==> src/rtl/load_pkg.sv <==
// rtl/load_pkg.sv - shared types and constants for the UART-to-SDRAM load path
package load_pkg;

    typedef enum logic [1:0] {
        S_HDR,
        S_DATA,
        S_DONE
    } rx_state_t;

    localparam int BYTES_PER_WORD = 4;
    localparam int HDR_BYTES      = 4;

endpackage

==> src/rtl/audio_word_fifo.sv <==
// rtl/audio_word_fifo.sv - first-word-fall-through word FIFO with same-cycle push/pop
module audio_word_fifo #(
    parameter int WIDTH = 33,
    parameter int DEPTH = 4
) (
    input  logic             i_clk,
    input  logic             i_rst,
    input  logic             i_push,
    input  logic [WIDTH-1:0] i_push_data,
    input  logic             i_pop,
    output logic [WIDTH-1:0] o_head,
    output logic             o_full,
    output logic             o_empty
);

    localparam int AW = $clog2(DEPTH);

    logic [WIDTH-1:0] mem [DEPTH];
    logic [AW:0]      wr_ptr;
    logic [AW:0]      rd_ptr;
    logic             do_push;
    logic             do_pop;

    // A pop in the same cycle frees the head slot, so a push into a full FIFO is legal then.
    assign do_pop  = i_pop && !o_empty;
    assign do_push = i_push && (!o_full || do_pop);

    assign o_empty = (wr_ptr == rd_ptr);
    assign o_full  = (wr_ptr[AW] != rd_ptr[AW]) && (wr_ptr[AW-1:0] == rd_ptr[AW-1:0]);
    assign o_head  = mem[rd_ptr[AW-1:0]];

    // Pointer update; the extra MSB distinguishes full from empty.
    always_ff @(posedge i_clk) begin
        if (i_rst) begin
            wr_ptr <= '0;
            rd_ptr <= '0;
        end else begin
            if (do_push) wr_ptr <= wr_ptr + 1'b1;
            if (do_pop)  rd_ptr <= rd_ptr + 1'b1;
        end
    end

    // Storage write; contents need no reset because the pointers gate visibility.
    always_ff @(posedge i_clk) begin
        if (do_push) mem[wr_ptr[AW-1:0]] <= i_push_data;
    end

endmodule

==> src/rtl/rs232_audio_receiver.sv <==
// rtl/rs232_audio_receiver.sv - parses word-count header and packs UART bytes into 32-bit words
module rs232_audio_receiver
    import load_pkg::*;
#(
    parameter int FIFO_DEPTH = 4,
    parameter int CNT_W      = 23
) (
    input  logic             i_clk,
    input  logic             i_rst,
    input  logic             i_rx_valid,
    input  logic [7:0]       i_rx_byte,
    output logic             o_word_valid,
    output logic [31:0]      o_word_data,
    output logic             o_word_last,
    input  logic             i_word_ready,
    output logic             o_rx_done,
    output logic             o_overflow,
    output logic             o_count_err,
    output logic [CNT_W-1:0] o_words_left
);

    localparam logic [31:0] MAX_COUNT = 32'd1 << CNT_W;

    rx_state_t      state;
    rx_state_t      state_nxt;
    logic [1:0]     hdr_idx;
    logic [1:0]     byte_idx;
    logic [23:0]    hdr_shift;
    logic [23:0]    lanes;
    logic [31:0]    hdr_full;
    logic [CNT_W:0] total;
    logic [CNT_W:0] push_cnt;
    logic [CNT_W:0] words_left;
    logic           hdr_take;
    logic           count_zero;
    logic           count_big;
    logic           byte_take;
    logic           word_done;
    logic           pop;
    logic           push;
    logic           push_ok;
    logic           last_pop;
    logic           fifo_full;
    logic           fifo_empty;
    logic [32:0]    fifo_head;
    logic [32:0]    push_word;

    assign hdr_full   = {i_rx_byte, hdr_shift};
    assign hdr_take   = (state == S_HDR) && i_rx_valid && (hdr_idx == 2'(HDR_BYTES - 1));
    assign count_zero = (hdr_full == 32'd0);
    assign count_big  = (hdr_full > MAX_COUNT);

    // Bytes beyond the announced word count are silently ignored.
    assign byte_take = (state == S_DATA) && (push_cnt < total) && i_rx_valid;
    assign word_done = byte_take && (byte_idx == 2'(BYTES_PER_WORD - 1));
    assign pop       = o_word_valid && i_word_ready;
    assign push_ok   = !fifo_full || pop;
    assign push      = word_done && push_ok;
    assign last_pop  = pop && (words_left == (CNT_W+1)'(1));
    assign push_word = {(push_cnt + (CNT_W+1)'(1)) == total, i_rx_byte, lanes};

    audio_word_fifo #(
        .WIDTH (33),
        .DEPTH (FIFO_DEPTH)
    ) u_fifo (
        .i_clk       (i_clk),
        .i_rst       (i_rst),
        .i_push      (push),
        .i_push_data (push_word),
        .i_pop       (pop),
        .o_head      (fifo_head),
        .o_full      (fifo_full),
        .o_empty     (fifo_empty)
    );

    // State register.
    always_ff @(posedge i_clk) begin
        if (i_rst) state <= S_HDR;
        else       state <= state_nxt;
    end

    // Next state: header decides between data phase and immediate completion.
    always_comb begin
        state_nxt = state;
        case (state)
            S_HDR:   if (hdr_take) state_nxt = (count_zero || count_big) ? S_DONE : S_DATA;
            S_DATA:  if (last_pop) state_nxt = S_DONE;
            default: state_nxt = S_DONE;
        endcase
    end

    // Outputs: data is only presented during the data phase and masked to zero otherwise.
    always_comb begin
        o_word_valid = (state == S_DATA) && !fifo_empty;
        o_word_data  = o_word_valid ? fifo_head[31:0] : 32'd0;
        o_word_last  = o_word_valid && fifo_head[32];
        o_rx_done    = (state == S_DONE) && !o_count_err;
        o_words_left = words_left[CNT_W] ? '1 : words_left[CNT_W-1:0];
    end

    // Header assembly, byte packing, counters and sticky error flags.
    always_ff @(posedge i_clk) begin
        if (i_rst) begin
            hdr_idx     <= '0;
            hdr_shift   <= '0;
            byte_idx    <= '0;
            lanes       <= '0;
            total       <= '0;
            push_cnt    <= '0;
            words_left  <= '0;
            o_overflow  <= 1'b0;
            o_count_err <= 1'b0;
        end else begin
            if ((state == S_HDR) && i_rx_valid) begin
                hdr_shift <= {i_rx_byte, hdr_shift[23:8]};
                hdr_idx   <= hdr_idx + 2'd1;
            end
            if (hdr_take) begin
                if (count_big) begin
                    o_count_err <= 1'b1;
                end else if (!count_zero) begin
                    total      <= hdr_full[CNT_W:0];
                    words_left <= hdr_full[CNT_W:0];
                end
            end
            if (byte_take) begin
                if (!word_done) begin
                    lanes    <= {i_rx_byte, lanes[23:8]};
                    byte_idx <= byte_idx + 2'd1;
                end else if (push_ok) begin
                    byte_idx <= '0;
                    push_cnt <= push_cnt + (CNT_W+1)'(1);
                end else begin
                    o_overflow <= 1'b1;
                end
            end
            if (pop) words_left <= words_left - (CNT_W+1)'(1);
        end
    end

endmodule
==> config.mk <==
export PLATFORM = ihp-sg13g2
export DESIGN_NAME = rs232_audio_receiver
export DESIGN_NICKNAME = d
export VERILOG_FILES = /design/src/rtl/load_pkg.sv /design/src/rtl/audio_word_fifo.sv /design/src/rtl/rs232_audio_receiver.sv
export SDC_FILE = /design/constraint.sdc
export NUM_CORES = 1
export LEC_CHECK = 0
export CAP_MARGIN = 20
export CORE_MARGIN = 18
export CORE_UTILIZATION = 45
export DETAILED_ROUTE_END_ITERATION = 12
export DONT_BUFFER_PORTS = 1
export GPL_ROUTABILITY_DRIVEN = 0
export MAX_ROUTING_LAYER = Metal4
export PLACE_DENSITY = 0.65
export SLEW_MARGIN = 20
export SYNTH_ARGS = -nofsm -noshare
export SYNTH_HDL_FRONTEND = slang
export SYNTH_SLANG_ARGS = --single-unit
==> constraint.sdc <==
create_clock -name i_clk -period 1.55 [get_ports i_clk]
set_input_delay 0 -clock i_clk [delete_from_list [all_inputs] [get_ports i_clk]]
set_output_delay 0 -clock i_clk [all_outputs]
set_load 0.02 [all_outputs]
==> summary.md, run 1 <==
| Metric | Value |
|---|---|
| Outcome | `finished, violations left` |
| Violated checks | `max-fanout violations, negative setup slack` |
| DP Cell Count | `1,744` |
| GRT overflow | `0` |
| Skew final | `14.1 ps` |
| Tot Pwr | `16.0 mW` |
| Warnings from Yosys | `1` |
| Clock Latency Late Sink | `310 ps` |
| Leak | `1620 nW` |
| Die Ht | `274 um` |
| Max-fanout violation count | `2` |
| Metal3 Routed Length | `22,700 um` |
| CTS Sinks | `268` |
| Largest net degree at the start of global routing | `148` |
| Placement Setup Slack | `-388 ps` |
| Fin cells | `1,889` |
| Post-synthesis area per instance | `19.4 um2` |
| R2R depth | `13` |
| Setup ws final | `-280 ps` |
| Core region area | `55,600 um2` |
| FMAX | `0.546 GHz` |
| Hold path startpoint | `i_rx_valid` |
| Vias per cell | `5.64` |
| # nets final | `1,895` |
| Worst Hold End | `state[1]` |
| Final Cycle Share | `118%` |
| Reg clk slew, reported paths | `30 ps` |
| Final instance area | `34,200 um2` |
| Synth unique cells | `37` |
| Pwr/cell area | `468 nW/um2` |
| WL Metal2 | `26,700 um` |
| TritonCTS clock tree | `built` |
| Vias in the first global route | `11.0k` |
| Share of cells above drive strength 1 | `16.9%` |
| Final WL | `50,500 um` |
| First-pass GRT wire length | `75,300 um` |
| Initial antenna violation count | `0` |
| FP Rows | `62` |
| Crit start category | `register` |
| Post-synth top area share | `51.7%` |
| Number of setup violations in the final report | `194` |
| CTS Buf Count | `43` |
| R2r setup slk | `-280 ps` |
| Placed Area | `29,000 um2` |
| Global router's overall resource usage | `11.7%` |
| Pre-Repair DR Iteration Count | `5` |
| Critical path required time | `1740 ps` |
| Initial Util | `45.7%` |
| Antenna-violating nets left | `0` |
| Layout area overhead | `34.8%` |
| #FFs+latches synth | `268` |
| Mean routed wirelength per cell | `26.7 um` |
| Detailed placement HPWL | `34,800 um` |
| Final worst path period need | `1830 ps` |
| Hold Crit Class | `primary input to register` |
| Hold Path Stages | `4` |
| CP Max Fanout | `8` |
| Synthesized area | `25,400 um2` |
| Die Wd | `274 um` |
| Synth top area cells | `dfrbpq_1 (52%), mux2_1 (12%), mux4_1 (5.1%)` |
| Capturing point of the worst reg2reg path | `u_fifo.mem[1][27]` |
| VDD IR-drop max | `6820 uV` |
| Share of the yosys chip area belonging to registers | `51.7%` |
| Ports | `72` |
| Tapcells | `0` |
| Worst r2r src | `total[11]` |
| H-tree depth | `3` |
| CP Capture Type | `register` |
| Max_cap viols | `0` |
| Hold Vio Cnt, Final | `0` |
| Crit path kind | `register to register` |
| Initial DRC count | `447` |
| CTS root buf | `buf_8` |
| # port buffers | `0` |
| RSZ-0062 raised after global routing | `yes` |
| Syn Inst Count | `1,311` |
| Worst slew margin | `75.9%` |
| Via count | `10.7k` |
| Crit path arrival time | `2020 ps` |
| Metal4 Wirelength | `1120 um` |
| DR DRC count | `0` |
| Post-synth top area cell | `dfrbpq_1` |
| CTS max path bufs | `3` |
| Post-synth top flop | `dfrbpq_1` |
| Max-slew violation count | `0` |
| Slew at the pin with the worst max-slew slack | `605 ps` |
| Die area | `74,800 um2` |
| Ant diodes | `0` |
[how the worst max path moves through the flow]
stage | from | end | depth (start not counted)
CTS | state[0] | lanes[1] | 11
detailed placement | push_cnt[1] | u_fifo.mem[2][32] | 9
global route | total[11] | u_fifo.mem[1][27] | 13
finish | total[11] | u_fifo.mem[1][27] | 13
global placement | state[0] | u_fifo.mem[0][16] | 10
floorplan | push_cnt[1] | u_fifo.mem[2][32] | 10
[power by group]
| part | switching [mW] | internal (mW) |
|---|---|---|
| registers | 0.0125 | 9.40 |
| logic | 0.186 | 0.0832 |
| clock network | 2.12 | 4.21 |
[worst max-delay path, cell delays in order (launching register included)]
cell      delay [ps]
dfrbpq_1         190
xor2_1           170
buf_2            120
nor2_1            40
nand3_1           50
nand4_1          120
o21ai_1          200
buf_2            160
buf_1             90
nand4_1          110
buf_4            140
buf_16           100
buf_16            80
mux2_1           130
[sequential cells by signal (all words and copies together), names as in the netlist, named ones only]
| register | count |
|---|---|
| words_left | 24 |
| hdr_idx | 2 |
| push_cnt | 24 |
| byte_idx | 2 |
| lanes | 24 |
| total | 24 |
| u_fifo.rd_ptr | 3 |
| o_count_err | 1 |
| o_overflow | 1 |
| state | 2 |
| u_fifo.wr_ptr | 3 |
| u_fifo.mem | 132 |
| hdr_shift | 24 |
[synthesized netlist by cell type (3+ instances only)]
master	count
dfrbpq_1	268
nand2b_1	31
buf_4	22
nand2_1	133
nor4_2	3
buf_1	63
inv_1	24
and3_1	9
nor4_1	18
nor2_1	52
and2_1	52
nor3_1	25
xor2_1	24
buf_8	7
or4_1	4
or2_1	33
a21o_1	5
or3_1	16
a21oi_1	95
buf_2	21
o21ai_1	39
nand3b_1	8
nand4_1	25
mux4_1	34
nand3_1	38
mux2_1	165
xnor2_1	12
a221oi_1	8
nor2b_1	63
and4_1	3
[cell usage in the layout (no fill, tap or decap), types with 31 or more instances in the layout]
| master | n |
|---|---|
| a21oi_1 | 48 |
| a21oi_2 | 48 |
| and2_1 | 49 |
| buf_1 | 200 |
| buf_16 | 83 |
| buf_2 | 45 |
| buf_8 | 44 |
| dfrbpq_1 | 260 |
| dlygate4sd3_1 | 42 |
| mux2_1 | 165 |
| mux4_1 | 34 |
| nand2_1 | 93 |
| nand2_2 | 40 |
| nand2b_1 | 31 |
| nand3_1 | 38 |
| nor2_1 | 49 |
| nor2b_1 | 53 |
| o21ai_1 | 39 |
| or2_1 | 33 |
| tiehi | 268 |
[through the flow]
stage / TNS (ps) / utilization [%] / hold slack [ps]
final: -42430 / 61.6 / 17.7
after global routing: -65540 / 61.6 / 22.0
after CTS: -36110 / 59.1 / -139
after detailed placement: -47430 / 52.1 / 117
after global placement: -37530 / 52.1 / 115
after floorplan: 0 / - / 199
[cell type report]
class                   instances  area [um2]
fillers                      2627       21300
multi-input cells             903       11500
tie cells                     268        1950
clock buffers                  50        2050
clock inverters                 1        5.44
flip-flops and latches        268       13100
inverters                      24         131
repair buffers                375        5460
[kinds of logic after synthesis]
| logic type | after synthesis | synth area share, % |
|---|---|---|
| and+or+nand+nor | 517 | 18.3 |
| muxes | 199 | 16.9 |
| DFF | 268 | 51.7 |
| AOI/OAI and AO/OA | 151 | 5.69 |
| other | 1 | 0.0286 |
| buffers and inverters | 139 | 5.33 |
| xor gates and xnor gates | 36 | 2.06 |
[repair_timing]
item,in CTS,in global routing
pin swaps,46,67
hold buffers,41,3
hold endpoints to repair,163,99
setup endpoints to repair,248,262
resized for setup,86,162
gates cloned,0,0
setup buffers,28,25
[per-layer routing]
layer	vias up	track usage [%]	share of wire (%)
Metal1	5684	-	-
Metal2	4791	20.1	53
Metal3	175	14.2	45
Metal4	0	0.0574	2.2
Metal5	-	-	0
Power figures use the tool's default switching activity.
==> inputs of run 2 (changes only) <==
Settings changed: CTS_BUF_LIST set to sg13g2_buf_4 sg13g2_buf_8, PLACE_DENSITY 0.65 to 0.68.
==> summary.md, run 2 (same netlist as run 1, synthesis figures left out) <==
| Metric | Value |
|---|---|
| Outcome | `finished, violations left` |
| Violated checks | `negative hold slack, negative setup slack` |
| Critical path cell sequence | `nor2b_2, o21ai_1, nor4_2, nand4_1, o21ai_1, buf_2, nand4_1, buf_2, buf_8, buf_16, buf_16, or3_1, a21oi_2` |
| Mean routed wirelength per cell | `25.9 um (-3.2%)` |
| Die Wd | `274 um (unchanged)` |
| DP Cell Count | `1,737 (-0.40%)` |
| Crit start category | `register` |
| Critical path required time | `1710 ps (-30 ps)` |
| Global router's overall resource usage | `11.4% (-0.25 points)` |
| Largest net degree at the start of global routing | `148 (unchanged)` |
| Max_cap viols | `0 (unchanged)` |
| FP Rows | `62 (unchanged)` |
| Initial antenna violation count | `0 (unchanged)` |
| Share of cells above drive strength 1 | `12.7% (-4.3 points)` |
| CP Capture Type | `register` |
| Pwr/cell area | `431 nW/um2 (-7.8%)` |
| R2r setup slk | `-150 ps (+130 ps)` |
| Final instance area | `31,900 um2 (-6.9%)` |
| Final hold slack | `-195 ps (-213 ps)` |
| RSZ-0062 raised after global routing | `yes` |
| Crit path arrival time | `1850 ps (-170 ps)` |
| FMAX | `0.589 GHz (+7.9%)` |
| WL Metal2 | `25,500 um (-4.5%)` |
| Setup ws final | `-146 ps (+134 ps)` |
| GRT overflow | `0 (unchanged)` |
| TritonCTS clock tree | `built` |
| CP Max Fanout | `8 (unchanged)` |
| Core region area | `55,600 um2 (unchanged)` |
| Metal3 Routed Length | `21,800 um (-4.0%)` |
| Max-fanout violation count | `0 (-2)` |
| CTS max path bufs | `3 (unchanged)` |
| Tapcells | `0 (unchanged)` |
| Number of flip-flops under the largest register name | `132 (unchanged)` |
| CP peak stage delay | `190 ps (about the same)` |
| Placed Area | `28,900 um2 (-0.32%)` |
| Number of setup violations in the final report | `183 (-5.7%)` |
| Antenna-violating nets left | `0 (unchanged)` |
| Die area | `74,800 um2 (unchanged)` |
| Die Ht | `274 um (unchanged)` |
| Final Cycle Share | `109% (-8.6 points)` |
| # nets final | `1,868 (-1.4%)` |
| H-tree depth | `3 (unchanged)` |
| Metal4 Wirelength | `929 um (-17%)` |
| Worst path slowest cell | `dfrbpq_2` |
| Ant diodes | `0 (unchanged)` |
| Tot Pwr | `13.7 mW (-14%)` |
| Detailed placement HPWL | `35,000 um (+0.38%)` |
| Reg clk slew, reported paths | `30 ps (about the same)` |
| CTS Buf Count | `43 (unchanged)` |
| Pre-Repair DR Iteration Count | `5 (unchanged)` |
| # port buffers | `0 (unchanged)` |
| Layout area overhead | `25.5%` |
| CTS root buf | `buf_8` |
| Leak | `1680 nW (+4.2%)` |
| Ports | `72 (unchanged)` |
| DR DRC count | `0 (unchanged)` |
| Fillers | `2,867 (+9.1%)` |
| First-pass GRT wire length | `73,700 um (-2.1%)` |
| Max-slew violation count | `0 (unchanged)` |
| Skew final | `18.1 ps (+4.01 ps)` |
| Clock Latency Late Sink | `290 ps (-20 ps)` |
| Crit path kind | `register to register` |
| Via count | `10.5k (-1.0%)` |
| Final WL | `48,200 um (-4.5%)` |
| CTS Sinks | `268 (unchanged)` |
| Final worst path period need | `1700 ps (-134 ps)` |
| Worst slew margin | `79.5% (+3.6 points)` |
| Commonest non-fill, non-tap cell in the layout | `tiehi` |
| VDD IR-drop max | `7700 uV (+13%)` |
| Vias in the first global route | `10.9k (-1.1%)` |
| Top sig layer | `Metal4` |
| Initial DRC count | `423 (-5.4%)` |
| Initial Util | `45.7% (unchanged)` |
| Vias per cell | `5.66 (+0.38%)` |
| Final core occ | `57.3% (-4.3 points)` |
| Slew at the pin with the worst max-slew slack | `514 ps (-91.2 ps)` |
| Commonest cells after routing, fill and taps aside | `tiehi (268), dfrbpq_1 (256), buf_1 (211)` |
| Hold Vio Cnt, Final | `123 (+123)` |
| Fin cells | `1,863 (-1.4%)` |
| Hold Crit Class | `primary input to register` |
==> run 2: changes by cell type in the layout (fill, tap and decap cells not counted), sizes merged <==
cell	change
dlygate4sd3	-15
buf	-13
inv	+2
==> run 2: repair_timing <==
action,in CTS,in global routing
setup buffers,21,28
gates resized for setup,42,96
hold buffers,22,5
pin swaps,33,49
setup endpoints to repair,225,246
endpoints found under the hold margin,134,33
==> run 2: path summary, 6_finish.rpt <==
| check | startpoint | end | cells past startpoint |
|---|---|---|---|
| worst max-delay path | total[15] | push_cnt[2] | 13 |
| worst min-delay path | i_rst | push_cnt[14] | 1 |
| worst max register to register | total[15] | push_cnt[2] | 13 |
| worst min register to register | u_fifo.mem[2][32] | u_fifo.mem[2][32] | 2 |
==> run 2: routing by layer <==
metal	global-route usage (%)	vias up
Metal3	13.9	167
Metal4	0	0
Metal5	-	-
Metal1	-	5637
Metal2	19.7	4739
==> run 2: report_power, final <==
| part | total [mW] | switching (mW) | internal, mW |
|---|---|---|---|
| combinational | 0.208 | 0.146 | 0.0618 |
| sequential | 9.40 | 0.0127 | 9.38 |
| clock | 4.14 | 1.80 | 2.33 |
| total | 13.7 | 1.96 | 11.8 |
==> run 2: worst max-delay path, delay by kind of cell, from the launching register on <==
kind,cells,cell delay [ps]
simple gates,5,600
buf+inv,5,480
compound gates,3,280
flops,1,190
==> run 2: final cells by class <==
type	instances	area, um2	share of cell area (%)
Clock buffer	49	1160	3.63
Clock inverter	3	18.1	0.0569
Inverter	24	131	0.410
Multi-Input combinational cell	903	11200	35.1
Sequential cell	268	13200	41.3
Tie cell	268	1950	6.10
Timing Repair Buffer	348	4270	13.4
==> run 2: per-stage QoR <==
stage	hold WS, ps	TNS [ps]	setup slack [ps]
6_report	-195	-16440	-146
5_1_grt	-128	-44220	-290
4_1_cts	-99.1	-15400	-149
3_5_place_dp	122	-26890	-259
3_3_place_gp	115	-20570	-189
2_1_floorplan	199	0	3.21
